==> config.mk <==
export PLATFORM = asap7
export DESIGN_NAME = fault_detect_checkpoint
export DESIGN_NICKNAME = d
export VERILOG_FILES = /design/src/rtl/ft_pkg.sv /design/src/rtl/stuck_at_tracker.sv /design/src/rtl/fault_detect_checkpoint.sv
export SDC_FILE = /design/constraint.sdc
export NUM_CORES = 1
export LEC_CHECK = 0
export BUFFER_PORTS_ARGS = -buffer_cell BUFx2_ASAP7_75t_R
export CAP_MARGIN = 25
export CORE_MARGIN = 1
export CORE_UTILIZATION = 46
export CORNER = TC
export CTS_CLUSTER_SIZE = 20
export DETAILED_ROUTE_END_ITERATION = 6
export PLACE_DENSITY = 0.87
export SYNTH_ARGS = -nofsm -noshare
export SYNTH_HDL_FRONTEND = slang
export SYNTH_SLANG_ARGS = --single-unit
==> constraint.sdc <==
# times in ps, capacitances in fF
create_clock -name clk -period 250 [get_ports clk]
set_input_delay 37.5 -clock clk [delete_from_list [all_inputs] [get_ports clk]]
set_output_delay 37.5 -clock clk [all_outputs]
set_load 1 [all_outputs]
==> src/rtl/ft_pkg.sv <==
// rtl/ft_pkg.sv - shared fault-tolerance constants, state encoding and decode helpers
package ft_pkg;

    typedef enum logic {
        ST_MONITOR = 1'b0,
        ST_FLAGGED = 1'b1
    } ft_state_t;

    // Bit positions inside the {reg_write, mem_write, mem_read, branch} bundle
    localparam int CTRL_REG_WRITE = 3;
    localparam int CTRL_MEM_WRITE = 2;
    localparam int CTRL_MEM_READ  = 1;
    localparam int CTRL_BRANCH    = 0;

    localparam logic [6:0] OP_REG    = 7'b0110011;
    localparam logic [6:0] OP_IMM    = 7'b0010011;
    localparam logic [6:0] OP_LOAD   = 7'b0000011;
    localparam logic [6:0] OP_STORE  = 7'b0100011;
    localparam logic [6:0] OP_BRANCH = 7'b1100011;
    localparam logic [6:0] OP_JAL    = 7'b1101111;
    localparam logic [6:0] OP_JALR   = 7'b1100111;
    localparam logic [6:0] OP_LUI    = 7'b0110111;
    localparam logic [6:0] OP_AUIPC  = 7'b0010111;
    localparam logic [6:0] OP_SYSTEM = 7'b1110011;

    function automatic logic is_legal_opcode(input logic [6:0] op);
        case (op)
            OP_REG, OP_IMM, OP_LOAD, OP_STORE, OP_BRANCH,
            OP_JAL, OP_JALR, OP_LUI, OP_AUIPC, OP_SYSTEM: return 1'b1;
            default:                                      return 1'b0;
        endcase
    endfunction

    // A memory op cannot both read and write, and a branch never touches memory
    function automatic logic is_invalid_ctrl(input logic [3:0] ctrl);
        return (ctrl[CTRL_MEM_READ] & ctrl[CTRL_MEM_WRITE])
             | (ctrl[CTRL_BRANCH] & (ctrl[CTRL_MEM_READ] | ctrl[CTRL_MEM_WRITE]));
    endfunction

endpackage

==> src/rtl/stuck_at_tracker.sv <==
// rtl/stuck_at_tracker.sv - saturating control-mismatch counter with threshold compare
module stuck_at_tracker #(
    parameter int STUCK_THRESH = 4
) (
    input  logic clk,
    input  logic reset,
    input  logic sample,
    input  logic mismatch,
    input  logic clear,
    output logic stuck
);

    logic [3:0] count_q;
    logic [3:0] count_next;

    // Freeze whenever sample is low; a sampled match restarts the run
    always_comb begin
        count_next = count_q;
        if (sample) begin
            if (mismatch) begin
                count_next = (count_q == 4'hf) ? 4'hf : count_q + 4'd1;
            end else begin
                count_next = 4'd0;
            end
        end
    end

    assign stuck = sample && (count_next >= 4'(STUCK_THRESH));

    always_ff @(posedge clk or negedge reset) begin
        if (!reset) begin
            count_q <= 4'd0;
        end else if (clear) begin
            count_q <= 4'd0;
        end else begin
            count_q <= count_next;
        end
    end

endmodule

==> src/rtl/fault_detect_checkpoint.sv <==
// rtl/fault_detect_checkpoint.sv - fault flag producer and committed-PC checkpoint
module fault_detect_checkpoint
    import ft_pkg::*;
#(
    parameter logic [31:0] RESET_PC     = 32'h0000_0000,
    parameter int          STUCK_THRESH = 4,
    parameter int          MAX_RETRY    = 3
) (
    input  logic        clk,
    input  logic        reset,
    input  logic        instr_valid,
    input  logic [6:0]  opcode,
    input  logic [3:0]  ctrl_obs,
    input  logic [3:0]  ctrl_exp,
    input  logic        commit,
    input  logic [31:0] pc_current,
    input  logic        recovery_done,
    output logic        illegal_opcode,
    output logic        invalid_control,
    output logic        stuck_at_fault,
    output logic [31:0] pc_saved,
    output logic        fault_pending,
    output logic [2:0]  retry_count
);

    ft_state_t state_q;
    ft_state_t state_next;

    logic sample;
    logic chk_illegal;
    logic chk_invalid;
    logic chk_minor;
    logic chk_escalate;
    logic chk_stuck;
    logic trk_stuck;
    logic fault;
    logic recover;
    logic clean_commit;

    assign sample       = (state_q == ST_MONITOR) && instr_valid;
    assign chk_illegal  = sample && !is_legal_opcode(opcode);
    assign chk_invalid  = sample && is_invalid_ctrl(ctrl_obs);
    assign chk_minor    = chk_illegal || chk_invalid;
    // Too many minor retries at one checkpoint means the hardware is not healing
    assign chk_escalate = chk_minor && !trk_stuck && (retry_count == 3'(MAX_RETRY));
    assign chk_stuck    = trk_stuck || chk_escalate;
    assign fault        = chk_minor || chk_stuck;
    assign recover      = (state_q == ST_FLAGGED) && recovery_done;
    assign clean_commit = (state_q == ST_MONITOR) && commit && !fault;

    stuck_at_tracker #(
        .STUCK_THRESH (STUCK_THRESH)
    ) u_tracker (
        .clk      (clk),
        .reset    (reset),
        .sample   (sample),
        .mismatch (ctrl_obs != ctrl_exp),
        .clear    (recover && stuck_at_fault),
        .stuck    (trk_stuck)
    );

    always_ff @(posedge clk or negedge reset) begin
        if (!reset) begin
            state_q <= ST_MONITOR;
        end else begin
            state_q <= state_next;
        end
    end

    always_comb begin
        state_next = state_q;
        case (state_q)
            ST_MONITOR: if (fault)         state_next = ST_FLAGGED;
            ST_FLAGGED: if (recovery_done) state_next = ST_MONITOR;
            default:                       state_next = ST_MONITOR;
        endcase
    end

    always_comb begin
        fault_pending = (state_q == ST_FLAGGED);
    end

    // Flags are levels for the recovery FSM: set together, cleared together
    always_ff @(posedge clk or negedge reset) begin
        if (!reset) begin
            illegal_opcode  <= 1'b0;
            invalid_control <= 1'b0;
            stuck_at_fault  <= 1'b0;
        end else if (fault) begin
            illegal_opcode  <= chk_illegal;
            invalid_control <= chk_invalid;
            stuck_at_fault  <= chk_stuck;
        end else if (recover) begin
            illegal_opcode  <= 1'b0;
            invalid_control <= 1'b0;
            stuck_at_fault  <= 1'b0;
        end
    end

    always_ff @(posedge clk or negedge reset) begin
        if (!reset) begin
            pc_saved    <= RESET_PC;
            retry_count <= 3'd0;
        end else if (clean_commit) begin
            pc_saved    <= pc_current;
            retry_count <= 3'd0;
        end else if (recover) begin
            if (stuck_at_fault) begin
                retry_count <= 3'd0;
            end else if (retry_count != 3'd7) begin
                retry_count <= retry_count + 3'd1;
            end
        end
    end

endmodule

* Word-level counts from Yosys, hierarchy flattened
Index checks and enable logic that the tools add are counted.
Operators by class: add/subtract/negate cells 2, order comparisons 1, eq/ne operators 14, multiplexer cells 16, bitwise gates (word level) 5, reduce and logical (&&, ||, !) cells 21
Operators by type and width (number):
- equality test 7 bit (second input constant) | 4
- equality test 7 x 6 -> 1 bit (second input constant) | 3
- two-way mux 4 bit | 4
- equality test 7 x 5 -> 1 bit (second input constant) | 2
- two-way mux 3 bit | 4
- logical AND 1 bit | 10
- OR reduction 10 bit | 1
- equality test 7 x 2 -> 1 bit (second input constant) | 1
- two-way mux 1 bit | 7
- adder 4 x 1 -> 4 bit (second input constant) | 1
- equality test 4 bit (second input constant) | 1
- >= comparator 4 x 3 -> 1 bit (second input constant) | 1
- inequality test 4 bit | 1
- nonzero test 2 bit | 2
- adder 3 x 1 -> 3 bit (second input constant) | 1
- equality test 3 x 2 -> 1 bit (second input constant) | 1
- zero test 1 bit | 3
- logical OR 1 bit | 3
- inequality test 3 bit (second input constant) | 1
- nonzero test 3 bit | 1
- AND 1 bit | 2
- OR 1 bit | 2
- one-hot mux 1 bit (2 select lines) | 1
- AND reduction 2 bit | 1
- NOT 1 bit | 1
Storage, ports and cells: bits in registers 43, input bits 52, output and inout port bits 39, logic and storage cells 66

* Longest topological paths before layout
Gate-level depths: netlist (run 1).
depth after elaboration 15, mapped depth 8, depth with buffers taken out 6

* By module
From an unflattened synthesis (run 1), not the netlist that was laid out.
Second synthesis, totals: cell total of the unflattened synthesis 227, area, all modules 36.742 µm²
By module, submodules not included:
- fault_detect_checkpoint | times used 1, cells an instance 201, area each 33.053 µm², sequential area each 14.784 µm²
- stuck_at_tracker | times used 1, cells an instance 26, area each 3.689 µm², sequential area each 1.516 µm²

* Worst setup path before layout (run 1)
Ideal clock, no wire load.
kind reg2reg, start reg state_q, in the netlist fault_pending, end reg retry_count[0], library setup time 22.4 ps, arrival time 260.9 ps, data required time 227.6 ps, slack -33.3 ps, cell stages (with the launch flop) 8, path buffers 2, period minus slack after synthesis 283.3 ps, cell sequence DFFASRHQNx1 -> BUFx3 -> AND2x4 -> OA21x2 -> AO32x1 -> AO211x2 -> BUFx3 -> AND4x1
On the way: longest elaborated chain between the ends 14, elaborated cells on any way between the ends 21, classes of those cells order compare: 1; mux: 2; bitwise: 1; reduce/logical: 17
Ends and longest elaborated chain:
- start, declared | RTL line fault_detect_checkpoint.sv:26 | ft_state_t state_q;
- start signal, assigned | RTL line fault_detect_checkpoint.sv:66 | state_q <= state_next;
- NOT 1 bit
- logical AND 1 bit | RTL line fault_detect_checkpoint.sv:40 | assign sample = (state_q == ST_MONITOR) && instr_valid;
- two-way mux 4 bit | RTL line stuck_at_tracker.sv:19 | if (sample) begin
- >= comparator 4 x 3 -> 1 bit | RTL line stuck_at_tracker.sv:28 | assign stuck = sample && (count_next >= 4'(STUCK_THRESH));
- logical AND 1 bit | RTL line stuck_at_tracker.sv:28
- zero test 1 bit | RTL line fault_detect_checkpoint.sv:45 | assign chk_escalate = chk_minor && !trk_stuck && (retry_count == 3'(MAX_RETRY));
- logical AND 1 bit (2 in series) | RTL line fault_detect_checkpoint.sv:45
- logical OR 1 bit | RTL line fault_detect_checkpoint.sv:46 | assign chk_stuck = trk_stuck || chk_escalate;
- logical OR 1 bit | RTL line fault_detect_checkpoint.sv:47 | assign fault = chk_minor || chk_stuck;
- zero test 1 bit | RTL line fault_detect_checkpoint.sv:49 | assign clean_commit = (state_q == ST_MONITOR) && commit && !fault;
- logical AND 1 bit | RTL line fault_detect_checkpoint.sv:49
- nonzero test 3 bit (no source line) or nonzero test 2 bit (tied branches)
- AND reduction 2 bit (no source line)
- end signal, assigned | RTL line fault_detect_checkpoint.sv:111 | retry_count <= retry_count + 3'd1;
- end, declared | RTL line fault_detect_checkpoint.sv:23 | output logic [2:0] retry_count
Parallel ways exist; a longest one is shown, timed or not. A chain may end at the register's enable or synchronous reset.

* Worst setup path in the final report (run 1)
start reg u_tracker.count_q[1], end reg pc_saved[27]
On the way: longest elaborated chain between the ends 13, elaborated cells on any way between the ends 14, classes of those cells add/sub: 1; order compare: 1; eq/ne: 1; mux: 3; reduce/logical: 8
Ends and longest elaborated chain:
- start, declared | RTL line stuck_at_tracker.sv:13 | logic [3:0] count_q;
- start signal, assigned | RTL line stuck_at_tracker.sv:36 | count_q <= count_next;
- adder 4 x 1 -> 4 bit or equality test 4 bit (tied branches) | RTL line stuck_at_tracker.sv:21 | count_next = (count_q == 4'hf) ? 4'hf : count_q + 4'd1;
- two-way mux 4 bit | RTL line stuck_at_tracker.sv:21
- two-way mux 4 bit | RTL line stuck_at_tracker.sv:20 | if (mismatch) begin
- two-way mux 4 bit * | RTL line stuck_at_tracker.sv:19
- >= comparator 4 x 3 -> 1 bit * | RTL line stuck_at_tracker.sv:28
- logical AND 1 bit * | RTL line stuck_at_tracker.sv:28
- zero test 1 bit | RTL line fault_detect_checkpoint.sv:45
- logical AND 1 bit (2 in series) | RTL line fault_detect_checkpoint.sv:45
- logical OR 1 bit * | RTL line fault_detect_checkpoint.sv:46
- logical OR 1 bit * | RTL line fault_detect_checkpoint.sv:47
- zero test 1 bit * | RTL line fault_detect_checkpoint.sv:49
- logical AND 1 bit * | RTL line fault_detect_checkpoint.sv:49
- end signal, assigned | RTL line fault_detect_checkpoint.sv:105 | pc_saved <= pc_current;
- end, declared | RTL line fault_detect_checkpoint.sv:21 | output logic [31:0] pc_saved,
Every way passes the cells marked *; elsewhere a longest branch is shown, timed or not.

==> reports/qor.csv, run 1 <==
stage;metric;value;unit
sta;maxSlewHeadroom;40.2;%
clock_tree;cts_tree;done;
layout;final_util;70.8;%
worst_hold_path;hold_path.class;input port to async pin;
logic_synthesis;synth_area_leaders;DFFASRHQNx1 51%, NAND2x1 12%, OA21x2 11%;
sta;tightest_slew;191;ps
layout;layout.nets;462;
logic_synthesis;ys_warn_count;1;
setup_path;end_kind;flop;
sta;fmax;3540;MHz
sta;setup_violations;35;
floorplanning;die_h;10.3;um
setup_path;cp.arrival;321;ps
global_routing;grt_pass1_wl;1190;um
floorplanning;core_area;66.9;um2
layout;drive_above_1_share;53.3;%
logic_synthesis;ys_seq_elements;43;
logic_synthesis;ys_async_sr_fraction;100;%
clock_tree;clk_pin_slew_worst_paths;40;ps
floorplanning;initial_core_util;47.3;%
sta;setup_tns;-954;ps
clock_tree;cts_buffers;5;
clock_tree;clkLatencyLatePin;56;ps
run;drv_cap;0;
route;drtPass1Iterations;2;
logic_synthesis;synth.distinct_cells;26;
power_and_ir_drop;p_sw;0.392;mW
place;gp_congestion;0.536;
power_and_ir_drop;power;1.10;mW
floorplanning;fp.dieW;10.3;um
power_and_ir_drop;p_comb_share;51.5;%
floorplanning;io_pins;91;
route;viasPerCell;5.65;
global_routing;grt.overflow.total;0;
power_and_ir_drop;p_leak;34.5;nW
power_and_ir_drop;p_clk_share;9.9;%
logic_synthesis;yosys.area.top_type;DFFASRHQNx1;
clock_tree;cts-root-buf;BUFx2;
global_routing;grt_max_degree;44;
clock_tree;clock_sinks;43;
floorplanning;num_rows;30;
layout;area_growth;49.7;%
logic_synthesis;synth_ff_type;DFFASRHQNx1;
setup_path;crit_path_max_fanout;8;
global_routing;grt_pass1_vias;2575;
place;port-buffer-count;90;
setup_path;startpoint_type;flop;
sta;skew;6.55;ps
clock_tree;cts_max_path_buffers;2;
sta;finalHoldWorstSlack;8.79;ps
power_and_ir_drop;powerDensity;23200;nW/um2
power_and_ir_drop;netSwitchingFraction;35.6;%
route;vias;2659;
layout;n_fill_cell;326;
run_status;outcome;finished with violations;
logic_synthesis;synth_commonest_cells;46 x INVx1, 43 x DFFASRHQNx1, 42 x NAND2x1;
sta;finalCritPeriodShare;113;%
logic_synthesis;synth.top_cell.area_share;51.5;%
route;drt_wl_total;721;um
layout;insertedDiodeCount;0;
route;drtAntennaViolNets;0;
power_and_ir_drop;power_frac_seq;38.6;%
setup_path;cp_data_required_time;288;ps
run_status;violations;setup timing;
sta;fin_ws;-32.4;ps
sta;rsz0062_at_grt;true;
logic_synthesis;yosysMostFrequentCell;INVx1;
logic_synthesis;netlist_instances;218;
power_and_ir_drop;peakVddDrop;5080;uV
logic_synthesis;syn_avg_cell_area;0.145;um2
place;dp_hpwl;517;um
route;routedWlPerCell;1.53;um
sta;finalCriticalPeriod;282;ps
clock_tree;htreeDepth;2;
route;drt_iter0_markers;35;
floorplanning;dieArea;106;um2
logic_synthesis;seq_area_frac_synth;51.5;%
sta;finalHoldViolations;0;
logic_synthesis;netlist_area;31.7;um2
route;drc_errors;0;
power_and_ir_drop;internal_power;0.708;mW
sta;drv_slew;0;
setup_path;criticalPathCategory;flop to flop;
global_routing;globalRouteTotalUtil;8.53;%
cell type report:
type | count | area [um2] | area share (%)
inverter | 46 | 2.01 | 4.24
clock buffer | 7 | 0.642 | 1.35
clock inverter | 1 | 0.0875 | 0.185
timing repair buffer | 150 | 11.7 | 24.7
sequential | 43 | 16.3 | 34.4
tie | 43 | 1.88 | 3.97
multi-input combinational | 121 | 13.0 | 27.5
tap | 60 | 1.75 | 3.69
cells by family after synthesis:
logic type / count (synthesis) / share of synthesized area [%]
AND/OR/NAND/NOR: 61 / 17.4
XOR/XNOR: 4 / 2.03
buffers and inverters: 54 / 10.0
adder cells (fa/ha/maj): 1 / 0.414
other: 1 / 0.138
AO/OA/AOI/OAI: 54 / 18.5
flip-flops: 43 / 51.5
path summary, 6_finish.rpt:
| kind | cells past startpoint | from | slack, ps | endpoint |
|---|---|---|---|---|
| worst max-delay path | 7 | u_tracker.count_q[1]$_DFF_PN0_ | -32 | pc_saved[27]$_DFFE_PN0P_ |
| worst min-delay path | 1 | reset | 9 | pc_saved[11]$_DFFE_PN0P_ |
| worst max register to register | 7 | u_tracker.count_q[1]$_DFF_PN0_ | -32 | pc_saved[27]$_DFFE_PN0P_ |
| worst min register to register | 2 | pc_saved[8]$_DFFE_PN0P_ | 68 | pc_saved[8]$_DFFE_PN0P_ |
| max in group asynchronous | 1 | reset | 198 | pc_saved[29]$_DFFE_PN0P_ |
| min in group clk | 3 | pc_current[20] | 13 | pc_saved[20]$_DFFE_PN0P_ |
routing by layer:
layer | global-route usage, % | vias to the layer above | routed length (um)
M1 | - | 1033 | -
M2 | 18.9 | 1389 | 258
M3 | 16.8 | 195 | 342
M4 | 3.26 | 42 | 88
M5 | 2.88 | 0 | 32
M6 | 0 | 0 | 0
M7 | 0 | - | 0
sequential cells by signal (all words and copies together), names as in the netlist:
name / count
fault_pending: 1
illegal_opcode: 1
invalid_control: 1
pc_saved: 32
retry_count: 3
stuck_at_fault: 1
u_tracker.count_q: 4
cell usage in the layout (no fill, tap or decap), types with 5 or more instances in the layout:
master	n
OA21x2	34
TIEHIx1	43
NAND2x2	11
OR4x1	5
DFFASRHQNx1	43
OA211x2	5
NAND2x1	31
BUFx3	18
INVx1	46
BUFx2	132
per-stage QoR:
step / instances / instance area, um2 / setup WS (ps)
floorplan: 260 / 33.5 / -30.8
global placement: 421 / 42.5 / -35.7
detailed placement: 421 / 42.5 / -42.7
CTS: 468 / 46.6 / -33.6
global route: 471 / 47.4 / -37.5
finish: 471 / 47.4 / -32.4
critical path, cell delays in order, from the launching register on:
cell,delay (ps)
DFFASRHQNx1,69
NOR2x1,22
OA21x2,28
AO32x1,39
AO211x2,37
BUFx6f,29
NAND2x1,14
OA21x2,23
repair_timing:
| action | 4_1_cts | 5_1_grt |
|---|---|---|
| endpoints found under the hold margin | 33 | 0 |
| hold buffers | 34 | 0 |
| setup buffers | 1 | 2 |
| pin swaps | 1 | 3 |
| resized for setup | 5 | 9 |
| endpoints found under the setup margin | 35 | 35 |
| gates cloned | 4 | 1 |
power by group through the flow:
stage | Clock, mW | Sequential, mW | Combinational (mW)
floorplan | 0 | 0.420 | 0.356
global placement | 0 | 0.420 | 0.506
detailed placement | 0 | 0.423 | 0.513
CTS | 0.110 | 0.416 | 0.546
global route | 0.113 | 0.430 | 0.595
finish | 0.109 | 0.425 | 0.567
Power figures use the tool's default switching activity.
==> run 2: changes to the inputs <==
- CORE_UTILIZATION: 46 -> 30
- PLACE_DENSITY: 0.87 -> 0.65
==> run 2 against run 1 <==
  * The run still ends with setup timing unresolved
  * Critical path depth unchanged
  * Total power decreased by 4.6%
  * Die area increased by 42%
  * First-iteration DRC count increased by 63%
  * Critical path type unchanged
  * Highest routed layer unchanged
==> reports/qor.csv, run 2 (synthesized netlist as in run 1, its figures left out) <==
stage;metric;value;unit;change
run_status;outcome;finished with violations;;
run_status;violations;setup timing;;
layout;largest_register;pc_saved;;
clock_tree;cts_buffers;5;;unchanged
floorplanning;fp.dieW;12.3;um;+19%
layout;largest_reg_flops;32;;unchanged
clock_tree;clock_sinks;43;;unchanged
route;routedWlPerCell;1.37;um;-10%
layout;seq_area;16.3;um2;unchanged
route;drt_wl_total;652;um;-9.6%
place;pre_cts_slack;-38.4;ps;+4.29 ps
worst_hold_path;hold_path.class;input port to async pin;;
setup_path;cp.arrival;320;ps;about the same
place;gp_congestion;0.524;;-2.3%
clock_tree;cts_max_path_buffers;2;;unchanged
sta;fmax;3550;MHz;+0.22%
run;drv_cap;0;;unchanged
floorplanning;initial_core_util;31.1;%;-16 points
global_routing;grt_pass1_wl;1080;um;-8.9%
route;drtAntennaViolNets;0;;unchanged
sta;setup_tns;-898;ps;+56.3 ps
power_and_ir_drop;powerDensity;22700;nW/um2;-2.1%
power_and_ir_drop;p_leak;32.4;nW;-6.2%
route;wl_m3;292;um;-15%
setup_path;startpoint_type;flop;;
layout;final_util;45.3;%;-25 points
sta;drv_slew;0;;unchanged
place;placed_cells;432;;+2.6%
floorplanning;num_rows;37;;+23%
setup_path;criticalPathCategory;flop to flop;;
layout;drive_above_1_share;49.6;%;-3.7 points
layout;reg_top3;pc_saved (32), u_tracker.count_q (4), retry_count (3);;
route;viasPerCell;5.23;;-7.4%
place;dp_hpwl;506;um;-2.1%
global_routing;grt_max_degree;44;;unchanged
layout;final_cells;475;;+0.85%
sta;finalCritPeriodShare;113;%;-0.25 points
clock_tree;clk_pin_slew_worst_paths;36;ps;-5 ps
sta;setup_violations;35;;unchanged
route;vias;2484;;-6.6%
route;wl_m4;78;um;-11%
global_routing;grt_pass1_vias;2541;;-1.3%
setup_path;crit_path_max_fanout;31;;+23
layout;multi_input_area;12.2;um2;-6.3%
layout;final_common_cell;BUFx2;;
floorplanning;core_area;102;um2;+52%
clock_tree;clkLatencyLatePin;54;ps;about the same
layout;insertedDiodeCount;0;;unchanged
global_routing;globalRouteTotalUtil;5.41;%;-3.1 points
sta;maxSlewHeadroom;42.1;%;+1.9 points
route;drt_iter0_markers;57;;+63%
layout;n_fill_cell;560;;+72%
sta;finalHoldWorstSlack;15.1;ps;+6.27 ps
sta;finalCriticalPeriod;282;ps;-0.613 ps
place;port-buffer-count;90;;unchanged
setup_path;end_kind;flop;;
route;drc_errors;0;;unchanged
layout;mostFrequentLayoutCells;130 x BUFx2, 46 x INVx1, 43 x DFFASRHQNx1, 43 x TIEHIx1, 41 x NAND2x1;;
setup_path;cp_data_required_time;288;ps;about the same
clock_tree;htreeDepth;2;;unchanged
floorplanning;dieArea;151;um2;+42%
global_routing;grt.overflow.total;0;;unchanged
sta;tightest_slew;185;ps;-6.20 ps
power_and_ir_drop;peakVddDrop;5760;uV;+14%
sta;skew;5.42;ps;-1.13 ps
sta;fin_ws;-31.8;ps;+0.613 ps
clock_tree;cts-root-buf;BUFx2;;
layout;layout.nets;452;;-2.2%
sta;finalHoldViolations;0;;unchanged
floorplanning;io_pins;91;;unchanged
clock_tree;cts_tree;done;;
floorplanning;die_h;12.3;um;+19%
route;m2Wirelength;251;um;-2.7%
sta;rsz0062_at_grt;true;;
route;drtPass1Iterations;3;;+1
layout;area_growth;45.9;%;
-- run 2: cell types whose count changed in the layout (fill, tap and decap cells not counted), moves of 2 or more --
cell / delta
NAND2x2: -10
NAND2x1: +10
BUFx2: -2
BUFx3: -3
BUFx8: +2
BUFx6f: -4
-- run 2: final timing paths --
kind	from	end	slack, ps	cells past startpoint
setup / recovery	u_tracker.count_q[0]$_DFF_PN0_	pc_saved[13]$_DFFE_PN0P_	-32	7
hold / removal	reset	pc_saved[12]$_DFFE_PN0P_	15	1
setup reg to reg	u_tracker.count_q[0]$_DFF_PN0_	pc_saved[13]$_DFFE_PN0P_	-32	7
hold reg to reg	pc_saved[9]$_DFFE_PN0P_	pc_saved[9]$_DFFE_PN0P_	67	2
max in group asynchronous	reset	stuck_at_fault$_DFFE_PN0P_	200	1
min in group clk	pc_current[26]	pc_saved[26]$_DFFE_PN0P_	16	3
-- run 2: what timing repair did --
action | 4_1_cts | 5_1_grt
hold endpoints to repair | 33 | 0
resized for setup | 2 | 1
setup buffers | 1 | 0
pin swaps | 1 | 0
hold buffers | 34 | 0
setup endpoints to repair | 35 | 35
-- run 2: routing by layer --
metal / share of wire, % / GRT usage [%] / up-vias
M1: - / - / 1010
M2: 38 / 11.6 / 1305
M3: 45 / 9.88 / 129
M4: 12 / 3.35 / 40
M5: 4.6 / 2.03 / 0
M6: 0 / 0 / 0
M7: 0 / 0 / -
-- run 2: area by class of cell --
class	instances	share of cell area (%)
inverters	46	4.35
clock buffers	8	1.70
tie cells	43	4.07
flip-flops and latches	43	35.3
well taps	74	4.67
repair buffers	141	23.5
multi-input cells	120	26.4
-- run 2: worst max-delay path, cell delays in order (launching register included) --
cell         delay, ps
DFFASRHQNx1         67
NOR2x1              21
OA21x2              28
AO32x1              34
AO211x2             36
BUFx12f             27
NAND2x1             18
OA21x2              23
-- run 2: report_power, final --
| group | internal (mW) | switching (mW) |
|---|---|---|
| Clock | 0.0509 | 0.0613 |
| Sequential | 0.343 | 0.0711 |
| Combinational | 0.298 | 0.226 |
-- run 2: per-stage QoR --
| step | instance area, um2 | total power [mW] |
|---|---|---|
| after CTS | 46.2 | 1.06 |
| after floorplan | 33.5 | 0.776 |
| after global routing | 46.2 | 1.10 |
| final | 46.2 | 1.05 |
| after global placement | 42.6 | 0.925 |
| after detailed placement | 42.6 | 0.929 |
==> run 3: changes to the inputs <==
- ABC_AREA: not set -> 1
- CTS_BUF_LIST: not set -> BUFx8_ASAP7_75t_R BUFx16f_ASAP7_75t_R
- PLACE_DENSITY: 0.65 -> 0.63
==> run 3 against run 2 <==
  * Utilization fell by 3.3 points
  * First-iteration DRC count fell by 16%
  * Register-to-register slack better by 13 ps
  * Total power increased by 18%
  * Count of clock-buffer cells in the layout is 3 lower
  * Global-route usage rose by 0.12 points
  * Non-clock buffer count down 23
  * Clock skew decreased by 1.7 ps
  * The flow finishes with violations (hold timing, setup timing)
  * Worst hold slack got worse by 16 ps
  * Via count up 8.3%
==> reports/qor.csv, run 3 <==
stage;metric;value;unit;change
sta;skew;3.70;ps;-1.72 ps
power_and_ir_drop;powerDensity;23900;nW/um2;+5.2%
clock_tree;clkLatencyLatePin;49;ps;-5 ps
setup_path;endpoint;pc_saved[6]$_DFFE_PN0P_;;
run_status;violations;hold timing, setup timing;;
sta;setup_violations;35;;unchanged
sta;tightest_slew;87.1;ps;-98.2 ps
power_and_ir_drop;peakVddDrop;7990;uV;+39%
layout;area_growth;37.3;%;
global_routing;grt_max_degree;33;;-25%
run_status;outcome;finished with violations;;
floorplanning;dieArea;175;um2;+16%
logic_synthesis;ys_async_sr_fraction;100;%;unchanged
setup_path;crit_start;fault_pending$_DFF_PN0_;;
sta;finalCritPeriodShare;108;%;-5.2 points
sta;finalHoldViolations;1;;+1
sta;finalCriticalPeriod;269;ps;-13.0 ps
setup_path;crit_path_max_fanout;21;;-32%
run;drv_cap;0;;unchanged
layout;final_common_cell;BUFx2;;
setup_path;cp.arrival;299;ps;-21 ps
route;drtPass1Iterations;2;;-1
floorplanning;num_rows;41;;+11%
setup_path;end_kind;flop;;
floorplanning;die_h;13.2;um;+7.8%
logic_synthesis;syn_avg_cell_area;0.139;um2;-4.2%
layout;largest_reg_flops;32;;unchanged
logic_synthesis;yosysMostFrequentCell;NOR2x1;;
sta;maxSlewHeadroom;72.8;%;+31 points
route;drc_errors;0;;unchanged
layout;largest_register;pc_saved;;
logic_synthesis;netlist_instances;272;;+25%
place;placed_cells;498;;+15%
floorplanning;io_pins;91;;unchanged
layout;insertedDiodeCount;0;;unchanged
floorplanning;core_area;124;um2;+21%
logic_synthesis;ys_warn_count;1;;unchanged
layout;mostFrequentLayoutCells;91 x BUFx2, 53 x NOR2x1, 51 x INVx1;;
logic_synthesis;synth_compound_area_share;17.1;%;-1.4 points
logic_synthesis;seq_area_frac_synth;43.1;%;-8.4 points
route;drtAntennaViolNets;0;;unchanged
setup_path;r2r_end;pc_saved[6]$_DFFE_PN0P_;;
logic_synthesis;synth.top_cell.area_share;43.1;%;-8.4 points
layout;seq_area;16.3;um2;unchanged
global_routing;grt_pass1_vias;2766;;+8.9%
clock_tree;cts_tree;done;;
sta;rsz0062_at_grt;true;;
place;dp_hpwl;601;um;+19%
sta;finalHoldWorstSlack;-0.572;ps;-15.6 ps
place;port-buffer-count;90;;unchanged
logic_synthesis;synth_area_leaders;DFFASRHQNx1 43%, NOR2x1 13%, AOI21x1 12%;;
floorplanning;fp.dieW;13.2;um;+7.8%
logic_synthesis;synth_commonest_cells;57 x NOR2x1, 50 x INVx1, 43 x DFFASRHQNx1;;
layout;multi_input_area;18.3;um2;+50%
route;routedWlPerCell;1.51;um;+10%
logic_synthesis;synth_comb_area_leader;simple AND/OR/NAND/NOR gates;;
floorplanning;initial_core_util;30.6;%;-0.47 points
worst_hold_path;hold_path.class;input port to flop;;
logic_synthesis;synthAdderAreaFrac;0;%;-0.41 points
clock_tree;clock_sinks;43;;unchanged
logic_synthesis;synth-xor-area-share;1.69;%;-0.33 points
setup_path;startpoint_type;flop;;
route;viasPerCell;5.27;;+0.86%
logic_synthesis;netlist_area;37.9;um2;+20%
route;drt_wl_total;770;um;+18%
clock_tree;cts-root-buf;BUFx8;;
setup_path;r2r-start;fault_pending$_DFF_PN0_;;
logic_synthesis;synth.distinct_cells;21;;-19%
global_routing;globalRouteTotalUtil;5.53;%;+0.12 points
logic_synthesis;synth_ff_type;DFFASRHQNx1;;
global_routing;grt.overflow.total;0;;unchanged
sta;fin_ws;-18.8;ps;+13.0 ps
layout;reg_top3;pc_saved (32), u_tracker.count_q (4), retry_count (3);;
logic_synthesis;synth-simple-area-share;28.6;%;+11 points
sta;drv_slew;0;;unchanged
setup_path;r2r_setup_slack;-19;ps;+13 ps
clock_tree;cts_buffers;5;;unchanged
setup_path;cp_data_required_time;280;ps;-8 ps
logic_synthesis;ys_seq_elements;43;;unchanged
setup_path;criticalPathCategory;flop to flop;;
clock_tree;htreeDepth;2;;unchanged
layout;layout.nets;481;;+6.4%
layout;final_cells;510;;+7.4%
place;pre_cts_slack;-18.6;ps;+19.8 ps
layout;n_fill_cell;663;;+18%
route;vias;2690;;+8.3%
setup_path;r2r.worst_path.cells;10;;+3
sta;fmax;3720;MHz;+4.8%
power_and_ir_drop;p_leak;35.8;nW;+11%
global_routing;grt_pass1_wl;1260;um;+16%
clock_tree;clk_pin_slew_worst_paths;18;ps;-18 ps
route;drt_iter0_markers;48;;-16%
clock_tree;cts_max_path_buffers;2;;unchanged
place;gp_congestion;0.523;;-0.25%
logic_synthesis;yosys.area.top_type;DFFASRHQNx1;;
layout;drive_above_1_share;41.6;%;-8.0 points
run 3: report_power, final:
part           switching [mW]  internal (mW)
registers              0.0384          0.350
clock network          0.0648         0.0691
logic                   0.397          0.322
total                   0.501          0.741
run 3: logic make-up after synthesis:
group / count (synthesis)
AND/OR/NAND/NOR: 104
other: 1
buffers and inverters: 63
flip-flops: 43
AO/OA/AOI/OAI: 57
XOR/XNOR: 4
run 3: routing by layer:
metal | vias up | wire length [um] | part of all wire [%] | GRT usage (%)
M1 | 1082 | - | - | -
M2 | 1416 | 298 | 39 | 12.1
M3 | 144 | 354 | 46 | 10.6
M4 | 48 | 73 | 9.5 | 2.36
M5 | 0 | 44 | 5.7 | 2.28
M6 | 0 | 0 | 0 | 0
M7 | - | 0 | 0 | 0
run 3: stage by stage:
stage	area (um2)	util (%)	hold slack (ps)	power (mW)	setup TNS (ps)
final	52.0	42.0	-0.572	1.24	-527
after global routing	52.0	42.0	1.60	1.30	-886
after CTS	51.5	41.6	1.21	1.24	-347
after detailed placement	50.1	40.5	51.6	1.10	-539
after global placement	50.1	40.5	51.6	1.09	-397
after floorplan	39.7	-	16.3	0.900	-1199
run 3: worst max-delay path, cell delays in order, from the launching register on:
cell and delay (ps):
DFFASRHQNx1 71, NAND2x2 24, INVx3 11, OAI21x1 9, NOR2x1 18, INVx2 13
OAI21x1 15, NOR2x2 19, BUFx24 31, AOI21x1 17, NOR2x2 13
run 3: worst min-delay path by stage:
stage	start	endpoint	slack [ps]	depth (start not counted)
5_1_grt	recovery_done	fault_pending$_DFF_PN0_	2	2
4_1_cts	recovery_done	fault_pending$_DFF_PN0_	1	2
3_5_place_dp	reset	pc_saved[7]$_DFFE_PN0P_	52	1
2_1_floorplan	reset	fault_pending$_DFF_PN0_	16	0
6_report	recovery_done	fault_pending$_DFF_PN0_	-0.6	2
3_3_place_gp	reset	pc_saved[7]$_DFFE_PN0P_	52	1
run 3: cell type report:
cell class / count / share of cell area, %
clock inverter: 1 / 0.0842
clock buffer: 5 / 1.68
inverter: 53 / 4.57
multi-input combinational: 165 / 35.2
sequential: 43 / 31.4
timing repair buffer: 118 / 18.9
tie: 43 / 3.62
tap: 82 / 4.60
run 3: timing repair:
action / CTS / global route
hold buffers: 1 / 0
pin swaps: 2 / 4
gates resized for setup: 4 / 7
endpoints found under the hold margin: 6 / 0
setup buffers: 2 / 1
cloned: 1 / 1
setup endpoints to repair: 35 / 38
